This design was run with a modified .lib file in place of the original IHP SG13G2 PDK's. Gate delays, capacitances and power were changed (see the excerpt below), so these are not the results of the original IHP SG13G2. The PDK's .lef, .gds and wire RC files are unchanged.

File: config.mk
export PLATFORM = ihp-sg13g2
export DESIGN_NAME = mem_access_ctrl
export DESIGN_NICKNAME = d
export VERILOG_FILES = /design/src/rtl/mem_access_ctrl.sv
export SDC_FILE = /design/constraint.sdc
export NUM_CORES = 1
export LEC_CHECK = 0
export ABC_AREA = 1
export BUFFER_PORTS_ARGS = -buffer_cell sg13g2_buf_2
export CORE_UTILIZATION = 35
export DETAILED_ROUTE_END_ITERATION = 8
export LIB_FILES = /design/modified/sg13g2_stdcell_typ_1p20V_25C.lib
export PLACE_DENSITY = 0.67
export SLEW_MARGIN = 40
export SYNTH_ARGS = -nofsm -noshare
export SYNTH_HDL_FRONTEND = slang
export SYNTH_SLANG_ARGS = --single-unit
File: constraint.sdc
create_clock -name clk -period 1.2 [get_ports clk]
set_input_delay 0.24 -clock clk [delete_from_list [all_inputs] [get_ports clk]]
set_output_delay 0.24 -clock clk [all_outputs]
set_load 0.05 [all_outputs]
File: src/rtl/mem_access_ctrl.sv
// mem_access_ctrl: load/store sequencer with sub-word extension and read-modify-write for byte/halfword stores
module mem_access_ctrl #(
    parameter int ALIGN_CHECK = 1
) (
    input  logic        clk,
    input  logic        rst_n,
    input  logic        req,
    input  logic        we,
    input  logic [1:0]  size,
    input  logic        sign_ext,
    input  logic [31:0] addr,
    input  logic [31:0] wdata,
    output logic        busy,
    output logic        done,
    output logic        err,
    output logic [31:0] rdata,
    output logic [31:0] mem_adr,
    output logic [31:0] mem_din,
    output logic        mem_rd,
    output logic        mem_wr,
    input  logic [31:0] mem_dout
);
    typedef enum logic [1:0] {IDLE, RD, WR, DONE} state_t;
    state_t      state;
    logic        we_q;
    logic        sign_q;
    logic [1:0]  size_q;
    logic [31:0] addr_q;
    logic [15:0] wdata_q;
    logic        bad;
    logic [31:0] addr_al;
    logic [4:0]  boff;
    logic [4:0]  hoff;
    logic [31:0] byte_sh;
    logic [31:0] half_sh;
    logic [31:0] load_val;
    logic [31:0] merged;

    assign mem_adr = {addr_q[31:2], 2'b00};

    // request classification, alignment forcing, load lane extension and store lane merge
    always_comb begin
        bad      = size == 2'b11 || (ALIGN_CHECK != 0 &&
                   ((size == 2'b01 && addr[0]) || (size == 2'b10 && addr[1:0] != 2'b00)));
        addr_al  = (ALIGN_CHECK != 0) ? addr
                 : {addr[31:2], size[1] ? 2'b00 : {addr[1], addr[0] & ~size[0]}};
        boff     = {addr_q[1:0], 3'b000};
        hoff     = {addr_q[1], 4'b0000};
        byte_sh  = mem_dout >> boff;
        half_sh  = mem_dout >> hoff;
        load_val = size_q == 2'b00 ? {{24{sign_q & byte_sh[7]}}, byte_sh[7:0]}
                 : size_q == 2'b01 ? {{16{sign_q & half_sh[15]}}, half_sh[15:0]}
                 : mem_dout;
        merged   = size_q == 2'b00
                 ? (mem_dout & ~(32'h0000_00FF << boff)) | ({24'd0, wdata_q[7:0]} << boff)
                 : (mem_dout & ~(32'h0000_FFFF << hoff)) | ({16'd0, wdata_q} << hoff);
    end

    // access sequencer; every output is registered alongside the state it belongs to
    always_ff @(posedge clk or negedge rst_n) begin
        if (!rst_n) begin
            state   <= IDLE;
            we_q    <= 1'b0;
            sign_q  <= 1'b0;
            size_q  <= 2'b00;
            addr_q  <= 32'd0;
            wdata_q <= 16'd0;
            busy    <= 1'b0;
            done    <= 1'b0;
            err     <= 1'b0;
            rdata   <= 32'd0;
            mem_din <= 32'd0;
            mem_rd  <= 1'b0;
            mem_wr  <= 1'b0;
        end else begin
            case (state)
                IDLE: if (req) begin
                    we_q    <= we;
                    sign_q  <= sign_ext;
                    size_q  <= size;
                    addr_q  <= addr_al;
                    wdata_q <= wdata[15:0];
                    busy    <= 1'b1;
                    if (bad) begin
                        state <= DONE;
                        done  <= 1'b1;
                        err   <= 1'b1;
                    end else if (we && size == 2'b10) begin
                        state   <= WR;
                        mem_wr  <= 1'b1;
                        mem_din <= wdata;
                    end else begin
                        state  <= RD;
                        mem_rd <= 1'b1;
                    end
                end
                RD: begin
                    mem_rd <= 1'b0;
                    if (we_q) begin
                        state   <= WR;
                        mem_wr  <= 1'b1;
                        mem_din <= merged;
                    end else begin
                        state <= DONE;
                        done  <= 1'b1;
                        rdata <= load_val;
                    end
                end
                WR: begin
                    state   <= DONE;
                    mem_wr  <= 1'b0;
                    mem_din <= 32'd0;
                    done    <= 1'b1;
                end
                DONE: begin
                    state <= IDLE;
                    done  <= 1'b0;
                    err   <= 1'b0;
                    busy  <= 1'b0;
                end
            endcase
        end
    end
endmodule

File: ihp-sg13g2_excerpts/config.mk
# Excerpt of ihp-sg13g2/config.mk
# The design's config.mk overrides what is set with ?=.
export DONT_USE_CELLS += \
sg13g2_lgcp_1 \
sg13g2_sighold \
sg13g2_slgcp_1 \
sg13g2_dfrbp_2
export CORE_MARGIN ?= 17.5
export PLACE_DENSITY ?= 0.65
export MIN_ROUTING_LAYER    ?= Metal2
export MAX_ROUTING_LAYER    ?= Metal5
File: ihp-sg13g2_excerpts/tech.lef
# Excerpt of ihp-sg13g2/lef/sg13g2_tech.lef
LAYER Metal2
  TYPE ROUTING ;
  DIRECTION VERTICAL ;
  PITCH 0.48 ;
  WIDTH 0.20 ;
END Metal2
LAYER Metal3
  TYPE ROUTING ;
  DIRECTION HORIZONTAL ;
  PITCH 0.42 ;
  WIDTH 0.20 ;
END Metal3
LAYER Metal4
  TYPE ROUTING ;
  DIRECTION VERTICAL ;
  PITCH 0.48 ;
  WIDTH 0.20 ;
END Metal4
LAYER Metal5
  TYPE ROUTING ;
  DIRECTION HORIZONTAL ;
  PITCH 0.42 ;
  WIDTH 0.20 ;
END Metal5
# Excerpt of ihp-sg13g2/lef/sg13g2_stdcell.lef
SITE CoreSite
  CLASS CORE ;
  SIZE 0.48 BY 3.78 ;
END CoreSite
File: ihp-sg13g2_excerpts/setRC.tcl
# Excerpt of ihp-sg13g2/setRC.tcl
# Resistance in kohm and capacitance in pF, per um of wire. Final timing uses extracted values instead.
set_layer_rc -layer Metal2 -resistance 2.53519E-03 -capacitance 1.69121E-04
set_layer_rc -layer Metal3 -resistance 1.54329E-03 -capacitance 1.82832E-04
set_layer_rc -layer Metal4 -resistance 6.31424E-04 -capacitance 1.66454E-04
set_layer_rc -layer Metal5 -resistance 6.84051E-04 -capacitance 8.57431E-05
set_wire_rc -signal -resistance 2.07259E-03 -capacitance 1.73072E-04
set_wire_rc -clock -resistance 2.48603E-03 -capacitance 1.44812E-04
File: ihp-sg13g2_excerpts/modified/cells.lib
/* modified .lib: these are not the original PDK's values */
/* Excerpt of the modified library that the flow read. It holds, for a selection of cell families,
   the type with the most total area after synthesis of the first run. Some cells of the worst setup
   path after layout of the first run are included. Delay tables are given for some arcs of that
   path, cut to the rows and columns near its slews and loads. Further tables are examples, with
   their first few index points only. Everything else is left out. */
/* /design/modified/sg13g2_stdcell_typ_1p20V_25C.lib (modified) */
library (sg13g2_stdcell_typ_1p20V_25C) {
  delay_model : table_lookup;
  capacitive_load_unit (1,pf);
  leakage_power_unit : "1pW";
  time_unit : "1ns";
  voltage_unit : "1V";
  nom_voltage : 1.2;
  power_lut_template (POWER_7x7ds1) {
    variable_1 : input_transition_time;
    variable_2 : total_output_net_capacitance;
  }
  lu_table_template (TIMING_DELAY_7x7ds1) {
    variable_1 : input_net_transition;
    variable_2 : total_output_net_capacitance;
  }
  power_lut_template (passive_POWER_7x1ds1) {
    variable_1 : input_transition_time;
  }
  cell (sg13g2_a21oi_1) {
    area : 9.072;
    cell_leakage_power : 76.6996;
    pin (Y) {
      direction : "output";
      function : "!((A1*A2)+B1)";
      timing () {
        related_pin : "A1";
        timing_sense : negative_unate;
        timing_type : combinational;
        cell_rise (TIMING_DELAY_7x7ds1) {
          index_1 ("0.0186, 0.0966");
          index_2 ("0.001, 0.0234");
          values ( \
            "0.0351826, 0.134027", \
            "0.0544859, 0.158371" \
          );
        }
      }
    }
    pin (A1) {
      direction : "input";
      capacitance : 0.0029235;
      rise_capacitance : 0.00289634;
      fall_capacitance : 0.00295066;
    }
    pin (A2) {
      direction : "input";
      capacitance : 0.00295801;
      rise_capacitance : 0.00300295;
      fall_capacitance : 0.00291307;
    }
    pin (B1) {
      direction : "input";
      capacitance : 0.00279194;
      rise_capacitance : 0.00286034;
      fall_capacitance : 0.00272356;
    }
  }
  cell (sg13g2_and2_1) {
    area : 9.072;
    cell_leakage_power : 178.893;
    pin (X) {
      direction : "output";
      function : "(A*B)";
      timing () {
        related_pin : "A";
        timing_sense : positive_unate;
        timing_type : combinational;
        cell_rise (TIMING_DELAY_7x7ds1) {
          index_1 ("0.0186, 0.0966");
          index_2 ("0.001, 0.0234, 0.039");
          values ( \
            "0.0397785, 0.0810492, 0.107271", \
            "0.0590923, 0.100947, 0.127123" \
          );
        }
      }
    }
    pin (A) {
      direction : "input";
      capacitance : 0.00195777;
      rise_capacitance : 0.00195916;
      fall_capacitance : 0.00195637;
    }
    pin (B) {
      direction : "input";
      capacitance : 0.00195281;
      rise_capacitance : 0.00199391;
      fall_capacitance : 0.00191171;
    }
  }
  cell (sg13g2_buf_1) {
    area : 7.2576;
    cell_leakage_power : 121.349;
    pin (X) {
      direction : "output";
      function : "A";
      timing () {
        related_pin : "A";
        timing_sense : positive_unate;
        timing_type : combinational;
        cell_fall (TIMING_DELAY_7x7ds1) {
          index_1 ("0.0186, 0.0966, 0.174, 0.3294");
          index_2 ("0.001, 0.0234, 0.039");
          values ( \
            "0.0363618, 0.0744448, 0.0985141", \
            "0.0589821, 0.0980738, 0.122189", \
            "0.0727405, 0.11279, 0.13698", \
            "0.0915803, 0.134266, 0.158391" \
          );
        }
      }
    }
    pin (A) {
      direction : "input";
      capacitance : 0.00165227;
      rise_capacitance : 0.00167369;
      fall_capacitance : 0.00163086;
    }
  }
  cell (sg13g2_dfrbpq_1) {
    area : 48.9888;
    cell_leakage_power : 740.248;
    pin (Q) {
      direction : "output";
      function : "IQ";
      timing () {
        related_pin : "CLK";
        timing_sense : non_unate;
        timing_type : rising_edge;
        cell_fall (TIMING_DELAY_7x7ds1) {
          index_1 ("0.0186, 0.0966, 0.174");
          index_2 ("0.0234, 0.039");
          values ( \
            "0.117106, 0.136489", \
            "0.138238, 0.157698", \
            "0.15238, 0.171819" \
          );
        }
      }
    }
    pin (CLK) {
      direction : "input";
      capacitance : 0.00265889;
      rise_capacitance : 0.00285058;
      fall_capacitance : 0.00243526;
      internal_power () {
        rise_power (passive_POWER_7x1ds1) {
          index_1 ("0.0186, 0.0966");
          values ( \
            "0.00961072, 0.00927463" \
          );
        }
      }
    }
    pin (D) {
      direction : "input";
      capacitance : 0.00136284;
      rise_capacitance : 0.00135315;
      fall_capacitance : 0.00137253;
    }
    pin (RESET_B) {
      direction : "input";
      capacitance : 0.00488319;
      rise_capacitance : 0.00489273;
      fall_capacitance : 0.00487524;
    }
    ff (IQ,IQN) {
      clear : "RESET_B'";
      clocked_on : "CLK";
      next_state : "D";
    }
  }
  cell (sg13g2_inv_1) {
    area : 5.4432;
    cell_leakage_power : 59.223;
    pin (Y) {
      direction : "output";
      function : "!(A)";
      timing () {
        related_pin : "A";
        timing_sense : negative_unate;
        timing_type : combinational;
        cell_rise (TIMING_DELAY_7x7ds1) {
          index_1 ("0.0186, 0.0966, 0.174");
          index_2 ("0.001, 0.0234, 0.039");
          values ( \
            "0.0125445, 0.0517871, 0.0781636", \
            "0.0242984, 0.0777012, 0.105129", \
            "0.0301702, 0.0982283, 0.128855" \
          );
        }
      }
    }
    pin (A) {
      direction : "input";
      capacitance : 0.0029248;
      rise_capacitance : 0.00297758;
      fall_capacitance : 0.00287202;
    }
  }
  cell (sg13g2_mux2_1) {
    area : 18.144;
    cell_leakage_power : 253.729;
    pin (X) {
      direction : "output";
      function : "(!S*A0)+(S*A1)";
      timing () {
        related_pin : "A0";
        timing_sense : positive_unate;
        timing_type : combinational;
        cell_rise (TIMING_DELAY_7x7ds1) {
          index_1 ("0.0186, 0.0966, 0.174");
          index_2 ("0.001, 0.0234, 0.039");
          values ( \
            "0.0513233, 0.0972002, 0.126037", \
            "0.0743939, 0.120487, 0.149386", \
            "0.0900933, 0.136767, 0.165759" \
          );
        }
      }
      internal_power () {
        related_pin : "S";
        rise_power (POWER_7x7ds1) {
          index_1 ("0.0186, 0.0966, 0.174");
          index_2 ("0.001, 0.0234");
          values ( \
            "0.0116183, 0.0121054", \
            "0.0115014, 0.0119638", \
            "0.0114614, 0.0118333" \
          );
        }
      }
    }
    pin (A0) {
      direction : "input";
      capacitance : 0.0025303;
      rise_capacitance : 0.00256894;
      fall_capacitance : 0.00249165;
    }
    pin (A1) {
      direction : "input";
      capacitance : 0.002625;
      rise_capacitance : 0.00266348;
      fall_capacitance : 0.00258651;
    }
    pin (S) {
      direction : "input";
      capacitance : 0.00459578;
      rise_capacitance : 0.0046379;
      fall_capacitance : 0.00455367;
    }
  }
  cell (sg13g2_nand2_1) {
    area : 7.2576;
    cell_leakage_power : 100.745;
    pin (Y) {
      direction : "output";
      function : "!(A*B)";
      internal_power () {
        related_pin : "B";
        rise_power (POWER_7x7ds1) {
          index_1 ("0.0186, 0.0966, 0.174");
          index_2 ("0.001, 0.0234, 0.039");
          values ( \
            "0.00195651, 0.00210449, 0.00207974", \
            "0.0018035, 0.00196796, 0.00197317", \
            "0.00192019, 0.0019061, 0.00194332" \
          );
        }
      }
    }
    pin (A) {
      direction : "input";
      capacitance : 0.00227988;
      rise_capacitance : 0.00231284;
      fall_capacitance : 0.00224693;
    }
    pin (B) {
      direction : "input";
      capacitance : 0.00235271;
      rise_capacitance : 0.00244586;
      fall_capacitance : 0.00225956;
    }
  }
  cell (sg13g2_nand3_1) {
    area : 9.072;
    pin (Y) {
      direction : "output";
      function : "!(A*B*C)";
      timing () {
        related_pin : "A";
        timing_sense : negative_unate;
        timing_type : combinational;
        cell_rise (TIMING_DELAY_7x7ds1) {
          index_1 ("0.0186, 0.0966, 0.174");
          index_2 ("0.001, 0.0234");
          values ( \
            "0.0174206, 0.0607833", \
            "0.0335201, 0.0900102", \
            "0.0415089, 0.113236" \
          );
        }
      }
    }
    pin (A) {
      direction : "input";
      capacitance : 0.00227502;
      rise_capacitance : 0.00230343;
      fall_capacitance : 0.0022466;
    }
    pin (B) {
      direction : "input";
      capacitance : 0.0023775;
      rise_capacitance : 0.00246078;
      fall_capacitance : 0.00229422;
    }
    pin (C) {
      direction : "input";
      capacitance : 0.00235354;
      rise_capacitance : 0.0024492;
      fall_capacitance : 0.00225789;
    }
  }
  cell (sg13g2_nor2_1) {
    area : 7.2576;
    cell_leakage_power : 62.1926;
    pin (Y) {
      direction : "output";
      function : "!(A+B)";
    }
    pin (A) {
      direction : "input";
      capacitance : 0.00228051;
      rise_capacitance : 0.00225914;
      fall_capacitance : 0.00230189;
    }
    pin (B) {
      direction : "input";
      capacitance : 0.00218929;
      rise_capacitance : 0.00224458;
      fall_capacitance : 0.00213401;
    }
  }
  cell (sg13g2_nor2_2) {
    area : 10.8864;
    pin (Y) {
      direction : "output";
      function : "!(A+B)";
      timing () {
        related_pin : "A";
        timing_sense : negative_unate;
        timing_type : combinational;
        cell_rise (TIMING_DELAY_7x7ds1) {
          index_1 ("0.0186, 0.0966");
          index_2 ("0.001, 0.0234, 0.039");
          values ( \
            "0.0319096, 0.0860244, 0.122764", \
            "0.0508098, 0.110887, 0.148271" \
          );
        }
      }
    }
    pin (A) {
      direction : "input";
      capacitance : 0.00435249;
      rise_capacitance : 0.0043182;
      fall_capacitance : 0.00438678;
    }
    pin (B) {
      direction : "input";
      capacitance : 0.00420324;
      rise_capacitance : 0.00431334;
      fall_capacitance : 0.00409313;
    }
  }
  cell (sg13g2_o21ai_1) {
    area : 9.072;
    cell_leakage_power : 183.628;
    pin (Y) {
      direction : "output";
      function : "!((A1+A2)*B1)";
      timing () {
        related_pin : "A1";
        timing_sense : negative_unate;
        timing_type : combinational;
        cell_rise (TIMING_DELAY_7x7ds1) {
          index_1 ("0.0186, 0.0966");
          index_2 ("0.001, 0.0234, 0.039");
          values ( \
            "0.0407733, 0.136412, 0.2019", \
            "0.0581625, 0.15618, 0.22184" \
          );
        }
      }
    }
    pin (A1) {
      direction : "input";
      capacitance : 0.00259609;
      rise_capacitance : 0.00266742;
      fall_capacitance : 0.00252477;
    }
    pin (A2) {
      direction : "input";
      capacitance : 0.00257226;
      rise_capacitance : 0.00271621;
      fall_capacitance : 0.00242832;
    }
    pin (B1) {
      direction : "input";
      capacitance : 0.00247142;
      rise_capacitance : 0.00254071;
      fall_capacitance : 0.00240212;
    }
  }
  cell (sg13g2_tielo) {
    area : 7.2576;
    cell_leakage_power : 42.229;
    pin (L_LO) {
      direction : "output";
      function : "0";
    }
  }
}
The following results are with the modified .lib, not the original.
== Yosys cells after proc, flatten, opt, wreduce, memory -nomap -nowiden ==
Index checks and enable logic that the tools add are counted.

* Flip-flop bits (word level): 123
* Bits of input ports: 103
* Output and inout port bits: 101
* Logic and storage cells: 89

* Equal/unequal tests: 14
* Shift-type cells: 6
* Multiplexer cells: 29
* Bitwise gates (word level): 9
* Reduce and logical (&&, ||, !) cells: 18

{| class="wikitable"
|+ Operators by type and width
! operator !! count
|-
| $mux 32 || 7
|-
| $pmux 32 s3 || 1
|-
| $and 32x32->32 || 2
|-
| $not 32->32 || 2
|-
| $or 32x32->32 || 2
|-
| $shl 16x5->32 || 1
|-
| $shl 16x5->32 const A || 1
|-
| $shl 8x5->32 || 1
|-
| $shl 8x5->32 const A || 1
|-
| $shr 32x5->16 || 1
|-
| $shr 32x5->8 || 1
|-
| $ne 2x2->1 const B || 7
|-
| $mux 1 || 12
|-
| $eq 2x2->1 const B || 4
|-
| $pmux 2 s4 || 1
|-
| $eq 2x1->1 const B || 3
|-
| $mux 2 || 3
|-
| $pmux 1 s2 || 3
|-
| $reduce_and 2->1 || 3
|-
| $reduce_and 3->1 || 2
|-
| $reduce_bool 2->1 || 3
|-
| $reduce_and 5->1 || 1
|-
| $logic_not 2->1 || 2
|-
| $pmux 1 s4 || 1
|-
| other kinds (7) || 11
|}

== Depth between registers and ports, before layout ==
Gate-level depths: netlist of the first run.

* Depth after elaboration: 7
* Mapped depth: 14
* Depth with buffers taken out: 10

== Worst setup path before layout of the first run ==
No wires, ideal clock.

* Path type: input port to flip-flop
* Start: input size[0]
* End: register mem_din[21]
* Library setup time: 65 ps
* Arrival time: 619 ps
* Required time: 1135 ps
* Path slack: 516 ps
* Cell stages on the path: 11
* Path buffers: 3
* Cells stage by stage: inv_1 -> nand3_1 -> nand2_1 -> nand2_2 -> inv_1 -> nand3_1 -> buf_4 -> buf_16 -> buf_8 -> nand2_1 -> nand2_1

* Cells in the longest elaborated chain, start to end: 6
* Elaborated cells on any way between the ends: 11
* Those cells by class: eq/ne (5); reduce/logical (6)

{| class="wikitable"
|+ RTL lines
! item !! RTL line !! text
|-
| start, declared || 9 || <nowiki>input logic [1:0] size,</nowiki>
|-
| $eq 2x1->1 or $eq 2x2->1 (tied branches) || 44, 88 ||
|-
| $logic_and 1x1->1 || 44 || <nowiki>((size == 2'b01 && addr[0]) || (size == 2'b10 && addr[1:0] != 2'b00)));</nowiki>
|-
| $logic_or 1x1->1 || 44 ||
|-
| $logic_or 1x1->1 || 43 || <nowiki>bad = size == 2'b11 || (ALIGN_CHECK != 0 &&</nowiki>
|-
| $ne 2x2->1 (no source line) || n/a ||
|-
| $reduce_and 5->1 (no source line) (*) || n/a ||
|-
| end signal, assigned || 91 || <nowiki>mem_din <= wdata;</nowiki>
|-
| end signal, assigned || 102 || <nowiki>mem_din <= merged;</nowiki>
|-
| end, declared || 18 || <nowiki>output logic [31:0] mem_din,</nowiki>
|}

Every way passes the cells marked *; elsewhere a longest branch is shown, timed or not.
A chain may end at the register's enable or synchronous reset.

== Worst setup path after layout of the first run ==
* Start: register addr_q[1]
* End: register rdata[23]

* Cells in the longest elaborated chain, start to end: 4
* Elaborated cells on any way between the ends: 6
* Those cells by class: shift (2); mux (2); bitwise (2)

{| class="wikitable"
|+ RTL lines
! item !! RTL line !! text
|-
| start, declared || 28 || <nowiki>logic [31:0] addr_q;</nowiki>
|-
| start signal, assigned || 81 || <nowiki>addr_q <= addr_al;</nowiki>
|-
| $shr 32x5->16 || 50 || <nowiki>half_sh = mem_dout >> hoff;</nowiki>
|-
| $and 1x1->1 || 52 || <nowiki>: size_q == 2'b01 ? {{16{sign_q & half_sh[15]}}, half_sh[15:0]}</nowiki>
|-
| $mux 32 || 52 ||
|-
| $mux 32 (*) || 51 || <nowiki>load_val = size_q == 2'b00 ? {{24{sign_q & byte_sh[7]}}, byte_sh[7:0]}</nowiki>
|-
| end signal, assigned || 106 || <nowiki>rdata <= load_val;</nowiki>
|-
| end, declared || 16 || <nowiki>output logic [31:0] rdata,</nowiki>
|}

Marks and branches as above.

== Use of the excerpt's cells after synthesis of the first run ==
{| class="wikitable"
|+ Cells by type
! cell type !! count !! total area (um2)
|-
| dfrbpq_1 || 123 || 6025.6
|-
| nand2_1 || 344 || 2496.6
|-
| mux2_1 || 48 || 870.9
|-
| o21ai_1 || 64 || 580.6
|-
| nand3_1 || 46 || 417.3
|-
| inv_1 || 72 || 391.9
|-
| buf_1 || 48 || 348.4
|-
| a21oi_1 || 18 || 163.3
|-
| nor2_1 || 12 || 87.1
|-
| nor2_2 || 5 || 54.4
|-
| and2_1 || 2 || 18.1
|-
| tielo || 1 || 7.3
|-
| types not in the excerpt (12) || 97 || 1144.9
|-
| total || 880 || 12606.5
|}

== Slew, load and delay along the final worst setup path of the first run ==
Extracted parasitics: loads include the wires, and delays are computed at the effective capacitance, not at the whole load.

* Path type: flip-flop to flip-flop
* Clock arrival at the launching flip-flop: 0.2044 ns

{| class="wikitable"
|+ Arc by arc
! cell type !! timing arc !! transitions !! wire delay to the input (ns) !! slew at the input (ns) !! fanout !! output load (pF) !! arc delay (ns)
|-
| dfrbpq_1 || CLK to Q || rise to fall || 0.0000 || 0.0174 || 7 || 0.0282 || 0.1223
|-
| buf_1 || A to X || fall to fall || 0.0007 || 0.0516 || 5 || 0.0200 || 0.0784
|-
| nor2_2 || A to Y || fall to rise || 0.0001 || 0.0484 || 8 || 0.0390 || 0.1321
|-
| nand2_2 || A to Y || rise to fall || 0.0002 || 0.1406 || 1 || 0.0052 || 0.0460
|-
| nand2_2 || A to Y || fall to rise || 0.0000 || 0.0327 || 1 || 0.0065 || 0.0220
|-
| inv_2 || A to Y || rise to fall || 0.0000 || 0.0222 || 1 || 0.0061 || 0.0148
|-
| nand2_2 || A to Y || fall to rise || 0.0000 || 0.0096 || 2 || 0.0098 || 0.0208
|-
| nand3_1 || A to Y || rise to fall || 0.0001 || 0.0212 || 8 || 0.0265 || 0.1359
|-
| buf_1 || A to X || fall to fall || 0.0004 || 0.1614 || 5 || 0.0211 || 0.1062
|-
| buf_1 || A to X || fall to fall || 0.0002 || 0.0522 || 6 || 0.0206 || 0.0797
|-
| nand3_1 || A to Y || fall to rise || 0.0002 || 0.0499 || 1 || 0.0041 || 0.0306
|-
| nand2_1 || A to Y || rise to fall || 0.0000 || 0.0272 || 1 || 0.0042 || 0.0316
|-
| inv_1 || A to Y || fall to rise || 0.0000 || 0.0249 || 1 || 0.0042 || 0.0193
|}

* Arrival time: 1.0462 ns
* Required time: 1.3418 ns
* Path slack: 0.2957 ns

The following results are with the modified .lib, not the original.
==> results of run 1 <==
-- sequential cells by signal, summed over array words and instances (netlist names) --
name,count
addr_q,32
mem_din,32
rdata,32
wdata_q,16
size_q,2
state,2
busy,1
done,1
err,1
mem_rd,1
mem_wr,1
sign_q,1
we_q,1
-- worst max-delay path, cell delays in order (launching register included) --
cell and delay [ns]:
dfrbpq_1 0.12, buf_1 0.08, nor2_2 0.13, nand2_2 0.05, nand2_2 0.02, inv_2 0.01, nand2_2 0.02, nand3_1 0.14
buf_1 0.11, buf_1 0.08, nand3_1 0.03, nand2_1 0.03, inv_1 0.02
-- layout by cell type (no fill, tap or decap), drive strengths merged --
| cell type | instances |
|---|---|
| dfrbpq | 123 |
| nor3 | 2 |
| nand3 | 46 |
| nor2b | 4 |
| nand2b | 38 |
| tielo | 2 |
| a21oi | 18 |
| and2 | 2 |
| nor2 | 17 |
| o21ai | 64 |
| buf | 339 |
| nand2 | 349 |
| inv | 79 |
| nand4 | 7 |
| mux2 | 48 |
-- worst paths after layout --
check | endpoint | slack [ns] | cells after the start
worst max-delay path | rdata[23]$_DFFE_PN0P_ | 0.30 | 12
worst min-delay path | addr_q[4]$_DFFE_PN0P_ | 0.14 | 2
worst max register to register | rdata[23]$_DFFE_PN0P_ | 0.30 | 12
worst min register to register | rdata[6]$_DFFE_PN0P_ | 0.16 | 2
max in group asynchronous | addr_q[16]$_DFFE_PN0P_ | 0.66 | 4
min in group asynchronous | wdata_q[2]$_DFFE_PN0P_ | 0.30 | 2
-- where the power goes --
group | total, W | switching, W | internal (W)
Clock | 0.00409 | 0.00140 | 0.00269
Sequential | 0.00798 | 0.000648 | 0.00734
Combinational | 0.00903 | 0.00613 | 0.00290
Total | 0.0211 | 0.00818 | 0.0129
-- cells in the mapped netlist --
master      n  area (µm²)
nor2b_1     1        9.07
nand3_1    46         417
nand2b_1   38         345
nand2_2     5        54.4
dfrbpq_1  123        6030
buf_2      16         145
tielo       1        7.26
buf_1      48         348
buf_4       7         102
o21ai_1    64         581
nor2b_2     3        38.1
nor2_2      5        54.4
buf_16      2        90.7
and2_1      2        18.1
mux2_1     48         871
inv_1      72         392
inv_4       1        10.9
nand2_1   344        2500
buf_8       9         212
nor2_1     12        87.1
a21oi_1    18         163
nor3_1      2        18.1
nand4_1     7        76.2
inv_2       6        43.5
-- metal layers --
layer	part of all wire (%)	vias up	GRT usage [%]
Metal4	2.5	4	0
Metal2	50	2855	19.4
Metal1	-	3331	-
Metal5	0.057	-	0
Metal3	47	102	14.0
-- stage by stage --
step | setup slack (ns) | power [W] | hold WS, ns
after global routing | 0.220 | 0.0224 | 0.0981
final | 0.296 | 0.0211 | 0.141
after floorplan | 0.516 | 0.0150 | 0.170
after global placement | 0.233 | 0.0169 | 0.152
after detailed placement | 0.213 | 0.0171 | 0.152
after CTS | 0.310 | 0.0212 | 0.118
-- area by class of cell --
class / count / area share (%)
sequential: 123 / 38.3
clock buffer: 54 / 10.0
inverter: 79 / 2.84
tie: 2 / 0.0922
multi-input combinational: 595 / 33.2
timing repair buffer: 285 / 15.6
-- kinds of logic (layout without fill, tap and decap cells) --
kind of cell	count (synthesis)	after routing
other cells	1	2
flops	123	123
buf+inv	161	418
mux	48	48
simple gates	465	465
compound gates	82	82
==> run summary, run 1 <==
The share of layout cells above drive strength 1 is 25.0%, and the number of warnings issued by yosys is 1. The logs give 49 for the clock buffer count from CTS and 36.0% for the initial cell density of the core. In this run the clock root is driven by a buf_8. Dividing the detail-routed wire length by the instance count gives 27.8 µm. The deepest level of the CTS H-tree was 5; the largest vdd supply drop was 51.6 mV. The synthesized area was 12,600 µm². Once placement finished, the instance area stood at 14,200 µm². For this design, the CTS-stage hold fixing added 0 buffers. The final layout contains 1,238 nets. TritonCTS built the clock tree. Based on the critical path, the design can be clocked at up to 1.11 GHz. The floorplan has 49 rows. Setup violations remaining at the end of the flow were counted as 0. The max-fanout violation count is 1, and the maximum buffer depth of the clock tree is 3. The number of vias per cell after detailed routing works out to 5.53. Reg-to-reg startpoint: addr_q[1]$_DFFE_PN0P_.

The startpoint identified for the worst hold timing path is addr[4]. The compound-cell area share of the yosys netlist was 5.90%. The worst setup path startpoint is addr_q[1]$_DFFE_PN0P_.

Of the total synthesized cell area, the portion taken by XOR and XNOR cells is 0%. The final reports fail on max-fanout violations. Input and output buffers added on the ports amount to 201. Clock tree synthesis found a total of 123 sinks.

Power spread over the standard cell area amounts to 1340 nW/µm². The combined flip-flop and latch cell area is 6030 µm². The worst min-delay path category was in -> reg.

Summed over all failing endpoints, the final setup total negative slack is 0 ns. The vertical die dimension came out at 225 µm. The final antenna diode count is 0.

Along the worst path, the maximum fanout reaches 8. The kind of end point of the critical path was a register. Number of antenna violations at the first check in global routing: 0.

Fill cells in the final layout number 2,212. The logs give 47.8% for the sequential-to-total area share from yosys stat and 1060 nW for the leakage power total. Final worst-path cycle share: 75.4%. Pin placement for this block handled 204 I/O pins. Once placement completed, the tool counted placed cells totaling 1,084. Multiplexer cells account for 6.91% of the synthesized area. The number of remaining DRC errors was 0.

The time the worst path needs with I/O delays and setup is 0.904 ns. The routed length on Metal2 is 15,800 µm, and the post-synthesis simple-gate area fraction is 28.7%. The flow ran to the end, but the final reports show violations.

After synthesis, the largest family of logic cells by area is simple AND/OR/NAND/NOR gates. Setup repair after global routing left no endpoint under its margin. The post-synthesis instance total was 880. The total global routing track utilization is 8.22%, and the mean area per synthesized cell is 14.3 µm². The logs give 0.0159 ns for the worst setup skew after layout and 17 for the largest net degree at the start of global routing.

The start-to-end type of the worst setup path was reg -> reg. The placed wire-length estimate after detailed placement is 25,500 µm. Detailed routing inserted a total of 6,292 vias. The die covers 50,500 µm². Max-cap violations in this run came to 0.

The area of the placeable core is 35,000 µm². For this run the aggregate overflow at the end of global routing stands at 0. In the final layout, the multi-input gates occupy 5230 µm². With fillers left out, the area of the finished cells amounts to 15,700 µm². Compared with the post-synthesis result, the final layout area differs by 24.9%. After detailed routing, the total wire length is 31,600 µm.

For the pin with the worst max-slew slack, the measured transition is 0.185 ns. For the worst setup path, the data arrival time is 1.05 ns. Clock-pin slew was measured on the worst setup and hold paths at 0.02 ns. The synthesis-stage register bit count works out to 123.

For this run, the detailed router's first-pass iteration total came to 4. The floorplan step set the die width to 225 µm. The tools report the number of buffers added for setup after CTS as 0.

The via count of the first global-routing pass is 6,559, and the worst relative slew slack is 92.6%. The first global-routing pass estimated 47,200 µm of wire. For the max-slew violation count, the log shows 0. Wire segments on Metal3 add up to 15,000 µm in the final route.

The well-tap cell count is 0, and the final hold violation count is 0. Synthesis instantiated 24 different standard cells from the library. The detailed router finished its first iteration with 312 violations. The required time of the critical path is 1.34 ns.

The tools report the length of routed Metal4 wiring as 781 µm. Excluding fillers, the count of instances in the completed layout stands at 1,138. The run gives 0.564 as the final RePlAce weighted congestion.

The tools report the total of cells resized after clock tree synthesis as 0. The nature of the critical path startpoint was a register. Insertion delay of the later-clocked pin in the worst-skew pair: 0.22 ns. The detail route stage leaves a number of antenna-violating nets equal to 0.

Measured on the finished design, the core utilization comes to 44.9%.
(Power assumes the default switching activity.)
==> run 2, diff against run 1 <==
--- a/config.mk
+++ b/config.mk
@@ -5,7 +5,7 @@
 export SDC_FILE = /design/constraint.sdc
 export NUM_CORES = 1
 export LEC_CHECK = 0
-export ABC_AREA = 1
+export ABC_AREA = 0
 export BUFFER_PORTS_ARGS = -buffer_cell sg13g2_buf_2
 export CORE_UTILIZATION = 35
 export DETAILED_ROUTE_END_ITERATION = 8
==> constraint.sdc (replaced) <==
create_clock -name clk -period 0.9 [get_ports clk]
set_input_delay 0.18 -clock clk [delete_from_list [all_inputs] [get_ports clk]]
set_output_delay 0.18 -clock clk [all_outputs]
set_load 0.05 [all_outputs]
The following results are with the modified .lib, not the original.
==> run 2 against run 1 <==
The run still ends with max-fanout violations unresolved. Critical path type unchanged. Worst hold slack got worse by 0.059 ns. Final area decreased by 2.4%. First-iteration DRC count increased by 28%. Synthesized area decreased by 2.7%. Clock power increased by 32%. Critical endpoint is now rdata[11]$_DFFE_PN0P_. Critical path depth decreased by 6.
==> run summary, run 2 <==
The run finished, with violations left. The final reports fail on max-fanout violations. In the layout the commonest cells are buf_2 (216), dfrbpq_1 (123), buf_1 (91). The clock network burns 19.1% of the power.

The clock buffer count from CTS was 49. After detailed routing, the number of vias per cell comes to 6.36. For this floorplan the total number of well-tap instances is 0. The tool flagged a number of max-cap violations equal to 0. The logs give 0.92 ns for the data arrival time of the worst path and 8.48% for the total global routing track utilization.

IR analysis of the VDD net gives a maximum drop of 34.4 mV. The top routing layer in use is Metal4. For this design, the sink count on the clock tree is 123.

The share of layout cells above drive strength 1 was 29.7%; the first-pass GRT wire length was 46,100 µm. The library cell used most frequently in the layout, excluding fill and tap cells, is buf_2. Clock latency on the worst-skew pair, taken at its later pin, is 0.21 ns. The post-layout total power was 0.0283 W; the net switching power figure was 0.0108 W. For the finished layout, the period the worst path requires is 0.781 ns.

Setup violations remaining at the end of the flow were counted as 0. The detailed-route wire length per cell is 34.0 µm, and the number of port buffers is 201. The share of synthesized area in the top cell type comes to 49.2%. The initial utilization of the core area, before any placement, comes to 35.4%. Adding up every negative setup slack in the final design gives 0 ns.

For the worst setup path, the data required time is 1.04 ns. In this run the static leakage power is 1050 nW. The max-fanout violation count was 1.

The largest registers in the layout are addr_q x32, mem_din x32, rdata x32. The floorplan step defined a core boundary enclosing 34,600 µm². For the combined flip-flop and latch cell area, the log shows 6030 µm².

The logs give 0 for the number of antenna violations at the first check in global routing and 34 for the post-synthesis cell type count. TritonCTS built the clock tree. The final hold violation count is 0.

By area the synthesized netlist is led by dfrbpq_1 (49%), mux2_1 (9.5%), a221oi_1 (4.7%), a22oi_1 (4.5%), a21oi_1 (3.4%). Wire segments on Metal3 add up to 15,500 µm in the final route. The multi-input combinational cells in the finished layout cover a total of 5000 µm².

The floorplan step defined a die boundary enclosing 49,400 µm². Once detail routing completed, the nets flagged for antenna violations numbered 0. The run gives 42.6% as the combinational power share. Of the total power, the share spent switching nets is 38.1%.

Measured on the finished design, the core utilization comes to 44.4%. The commonest cells after synthesis are dfrbpq_1 (123), mux2_1 (64), buf_1 (57). The number of nets at the end of the flow is 1,038.

The H-tree generated during clock tree synthesis spans 5 levels. Top flip-flop cell by instance count after synthesis: dfrbpq_1. Total of cells resized after clock tree synthesis: 0. Per report_power, the sequential group accounts for 38.3% of the total. The total number of vias was 5,970.

Across the routed clock network, the largest skew measured is 0.00308 ns. The run gives 0 as the max-slew violation count. The worst setup path is launched from a register. Once layout is done, the placed cells without fillers occupy 15,400 µm². The power per cell area was 1840 nW/µm²; the hold buffer count at cts was 0. Clock-pin slew was measured on the worst setup and hold paths at 0.02 ns.

Mean area per synthesized cell: 17.9 µm². The tools report the via count of the first global-routing pass as 6,248. STA classifies the critical path endpoint as a register. The vertical die dimension is 222 µm, and the transition at the pin with the smallest max-transition slack is 0.282 ns.

The largest net degree at the start of global routing was 17; the violation count after the first detailed-routing iteration was 400. The synthesized design contains 123 register bits. The repair_antennas step left the layout with diodes totalling 0. In this run the cell area measured after placement is 13,800 µm². The critical path in this run is classified as reg -> reg. Clock tree synthesis selected as its root buffer the cell buf_8.

The worst pin sits at a relative slew slack of 88.8%. In the post-synthesis netlist, the cell with the most instances is dfrbpq_1. The internal power component was 0.0175 W. After technology mapping, the gate count stands at 684. The first detailed-routing pass took 4 iterations. The number of buffers added for setup after CTS came out at 0. Setup repair after global routing left no endpoint under its margin. The routed length on Metal2 came out at 15,100 µm. The initialized floorplan defines 49 standard-cell rows.

The die span in x came out at 222 µm. Along the worst path, the maximum fanout reaches 8. The top-level I/O count was 204; the maximum clock frequency was 1.28 GHz.

The number of remaining DRC errors was 0. Length of routed Metal4 wiring: 1270 µm. Relative to the synthesized area, the layout overhead comes to 25.3%.

The run gives 0 as the total congestion overflow. The min-delay analysis places its worst path in the category in -> reg. The maximum buffer depth of the clock tree was 3; the sequential-to-total area share from yosys stat was 49.2%.

The number of warnings issued by yosys is 1, and the synthesized area is 12,300 µm². Counting the fill cells in the layout gives 2,088. The largest area contributor in the netlist is dfrbpq_1.

The worst path uses 86.8% of the clock period. The final RePlAce weighted congestion is 0.581. Detailed placement finished with a half-perimeter wire length of 26,100 µm. The routed design has 31,900 µm of wire.
run 2: kinds of logic (layout without fill, tap and decap cells):
family	Yosys count	count (layout)	share of synthesized area [%]
DFF	123	123	49.2
muxes	72	72	12.0
xor gates and xnor gates	1	1	0.118
AOI/OAI and AO/OA	185	185	16.4
buffers and inverters	132	385	10.1
and+or+nand+nor	170	170	12.2
other	1	2	0.0592
run 2: cell type report:
class / count / share of cell area, %
Inverter: 24 / 0.850
Clock buffer: 54 / 10.3
Timing Repair Buffer: 307 / 17.1
Multi-Input combinational cell: 428 / 32.5
Tie cell: 2 / 0.0945
Sequential cell: 123 / 39.2
run 2: worst paths after layout:
kind	cells after the start	slack [ns]	start	endpoint
worst max-delay path	6	0.12	state[0]$_DFFE_PN0P_	rdata[11]$_DFFE_PN0P_
worst min-delay path	3	0.08	addr[1]	addr_q[1]$_DFFE_PN0P_
worst max register to register	6	0.12	state[0]$_DFFE_PN0P_	rdata[11]$_DFFE_PN0P_
worst min register to register	2	0.16	mem_din[18]$_DFFE_PN0P_	mem_din[18]$_DFFE_PN0P_
max in group asynchronous	3	0.49	rst_n	mem_din[25]$_DFFE_PN0P_
min in group asynchronous	2	0.21	rst_n	addr_q[11]$_DFFE_PN0P_
run 2: critical path, stage by stage (launching register included):
cell and delay (ns):
dfrbpq_1 0.15, nand2b_1 0.05, nor2_1 0.18, buf_1 0.11, buf_1 0.11, nor2_1 0.05
a21oi_1 0.05
run 2: power by group through the flow:
stage / Combinational, W / Clock (W) / Sequential, W
6_report: 0.0121 / 0.00540 / 0.0108
5_1_grt: 0.0130 / 0.00574 / 0.0111
4_1_cts: 0.0120 / 0.00544 / 0.0108
3_5_place_dp: 0.0120 / 0 / 0.0108
3_3_place_gp: 0.0119 / 0 / 0.0108
2_1_floorplan: 0.00727 / 0 / 0.0127
run 2: per-stage QoR:
step	cells	worst slack, ns	hold slack, ns
after floorplan	685	0.161	0.170
after global placement	884	0.0831	0.150
after detailed placement	884	0.0512	0.156
after CTS	938	0.111	0.0653
after global routing	938	0.0457	0.0629
final	938	0.119	0.0813
run 2: layer usage:
metal	GRT usage (%)	vias to the layer above
Metal2	19.2	2790
Metal3	14.6	151
Metal5	0	-
Metal1	-	3029
Metal4	0.622	0
==> run 3, diff against run 2 <==
--- a/config.mk
+++ b/config.mk
@@ -7,10 +7,11 @@
 export LEC_CHECK = 0
 export ABC_AREA = 0
 export BUFFER_PORTS_ARGS = -buffer_cell sg13g2_buf_2
-export CORE_UTILIZATION = 35
+export CORE_UTILIZATION = 54
 export DETAILED_ROUTE_END_ITERATION = 8
 export LIB_FILES = /design/modified/sg13g2_stdcell_typ_1p20V_25C.lib
-export PLACE_DENSITY = 0.67
+export PLACE_DENSITY = 0.93
+export SETUP_SLACK_MARGIN = 0.2
 export SLEW_MARGIN = 40
 export SYNTH_ARGS = -nofsm -noshare
 export SYNTH_HDL_FRONTEND = slang
The following results are with the modified .lib, not the original.
==> run 3 against run 2 <==
The flow still finishes with violations (max-fanout violations). Die area shrank 30%. First-iteration DRC count is 54% higher. Critical path depth up 1. Sequential power hardly changed. Routed wire length grew 2.1%. Clock skew rose by 0.0062 ns. Power up 2.9%. Combinational power is 5% higher. Via count up 8.7%. Critical path type unchanged. Critical endpoint is now rdata[16]$_DFFE_PN0P_.
==> run summary, run 3 (synthesis gave the netlist of run 2 again) <==
The run gives 0 as the max-slew violation count. The tools report the leakage power total as 504 nW. Setup violations remaining at the end of the flow were counted as 0.

The final hold violation count was 0; the time the worst path needs with I/O delays and setup was 0.714 ns. The clock buffer count from CTS was 49. The tools report the nature of the critical path startpoint as a register.

After detailed routing, the average wire length per cell comes to 34.0 µm. Dividing total power by cell area gives a power density of 1860 nW/µm². The transition at the pin with the smallest max-transition slack was 0.203 ns; the number of vias per cell after detailed routing was 6.79. Hold repair after CTS inserted 0 buffers. The clock input transition at the sequential cells of the worst setup and hold paths is 0.02 ns, and the worst relative slew slack is 91.9%. Setup repair after global routing could not meet its margin everywhere. The tree is rooted in a buf_8. The run finished, with violations left. For the utilization of the core after routing, the log shows 70.7%. The final reports fail on max-fanout violations. The first-pass GRT wire length came out at 47,100 µm. The tightest hold path in the finished design has a slack of 0.0857 ns.

The placement row count is 39. For the total global routing track utilization, the log shows 12.2%. The via count of the first global-routing pass is 6,402, and the synthesis-to-layout area growth is 27.7%. Entering global routing, the biggest net connects 17 pins. TritonCTS built the clock tree.

VDD sags by at most 24.9 mV. The die is 186 µm wide. The run gives 32,500 µm as the overall routed net length.

The insertion delay of the later-clocked pin in the worst-skew pair is 0.22 ns. The tools report the data arrival time of the worst path as 0.86 ns. The run gives 123 as the clock sink count.

Counting along the longest clock path gives a buffer depth of 3. The initial cell density of the core was 55.4%. The count of buffers added on input and output ports is 201. The logs give 204 for the top-level I/O count and 0 ns for the final-layout setup total negative slack. The logs give 1.05 ns for the required time of the critical path and 1.40 GHz for the maximum clock frequency.

The worst-case reg-to-reg path depth came out at 7. The area of the placeable core was 22,100 µm². Leaving out fill and tap cells, the most frequent cells in the layout are buf_2 (238), dfrbpq_1 (118), buf_1 (79). The HPWL after detailed placement is 24,500 µm. The max-fanout violation count was 1; the worst setup skew after layout was 0.00932 ns. The logs give 5 for the detailed-routing iteration count for the pre-antenna-repair pass and 0 for the final antenna diode count.

The deepest level of the CTS H-tree is 5. The tools report the routed length on Metal2 as 15,800 µm. The die is 186 µm tall.

Routability-driven placement finished with a final weighted congestion of 0.599. The length of routed Metal4 wiring is 2380 µm, and the number of antenna violations at the first check in global routing is 0. The largest registers in the layout are addr_q x32, mem_din x32, rdata x32. For this block, the via count after detailed routing is 6,492.

For the number of max-cap violations, the log shows 0. The antenna violation net count after detailed routing came out at 0. The worst setup path is captured at a register. The final worst-path cycle share is 79.3%. The tightest min-delay check is of the in -> reg type.

Fill cells in the final layout number 929. After detailed routing, the Metal3 layer carries 14,300 µm of wire. Start-to-end type of the worst setup path: reg -> reg. The share of layout cells above drive strength 1 works out to 33.4%.

The area of the die came out at 34,500 µm². For the number of nets at the end of the flow, the log shows 1,056. The most common cell after layout, fill and taps aside is buf_2. Along the worst hold path, the cell count comes to 2.

Tap insertion was completed with 0 tapcells. Summed over all layers, the global routing overflow is 0. The number of remaining DRC errors was 0; the violation count after the first detailed-routing iteration was 616. Along the worst path, the maximum fanout reaches 5.
run 3: cell type report:
| type | count | area (µm²) | share of cell area (%) |
|---|---|---|---|
| Tie cell | 2 | 14.5 | 0.0927 |
| Multi-Input combinational cell | 428 | 5010 | 32.0 |
| Inverter | 24 | 131 | 0.834 |
| Timing Repair Buffer | 325 | 2880 | 18.4 |
| Clock buffer | 54 | 1580 | 10.1 |
| Sequential cell | 123 | 6030 | 38.5 |
run 3: worst paths after layout:
kind | end | start | slack, ns
max | rdata[16]$_DFFE_PN0P_ | addr_q[1]$_DFFE_PN0P_ | 0.19
min | addr_q[28]$_DFFE_PN0P_ | addr[28] | 0.09
max reg2reg | rdata[16]$_DFFE_PN0P_ | addr_q[1]$_DFFE_PN0P_ | 0.19
min reg2reg | mem_din[19]$_DFFE_PN0P_ | mem_din[19]$_DFFE_PN0P_ | 0.16
max in group asynchronous | size_q[0]$_DFFE_PN0P_ | rst_n | 0.44
min in group asynchronous | addr_q[28]$_DFFE_PN0P_ | rst_n | 0.18
run 3: worst max-delay path, stage by stage, from the launching register on:
cell	delay, ns
dfrbpq_2	0.12
mux4_1	0.16
and2_2	0.06
nor4_2	0.07
buf_2	0.09
buf_1	0.05
buf_2	0.05
a221oi_1	0.05
run 3: repair_timing:
item | 4_1_cts | 5_1_grt
pin swaps | 3 | 9
endpoints found under the setup margin | 75 | 67
gates resized for setup | 20 | 29
setup buffers | 7 | 7
run 3: per-stage QoR:
step / std cells / worst slack [ns] / cell area (µm²) / power (W)
6_report: 956 / 0.186 / 15700 / 0.0291
5_1_grt: 956 / 0.175 / 15700 / 0.0304
4_1_cts: 949 / 0.177 / 15500 / 0.0286
3_5_place_dp: 888 / 0.0429 / 13800 / 0.0228
3_3_place_gp: 888 / 0.0886 / 13800 / 0.0224
2_1_floorplan: 685 / 0.166 / 12300 / 0.0200
run 3: where the power goes:
| group | switching, W | internal, W | total (W) |
|---|---|---|---|
| combinational | 0.00829 | 0.00440 | 0.0127 |
| sequential | 0.00108 | 0.00979 | 0.0109 |
| clock | 0.00195 | 0.00359 | 0.00554 |
| total | 0.0113 | 0.0178 | 0.0291 |
run 3: layer usage:
layer | vias to the layer above | global-route usage [%] | part of all wire (%)
Metal3 | 380 | 19.2 | 44
Metal4 | 4 | 0.286 | 7.3
Metal2 | 3043 | 30.7 | 49
Metal5 | - | 0 | 0.055
Metal1 | 3065 | - | -
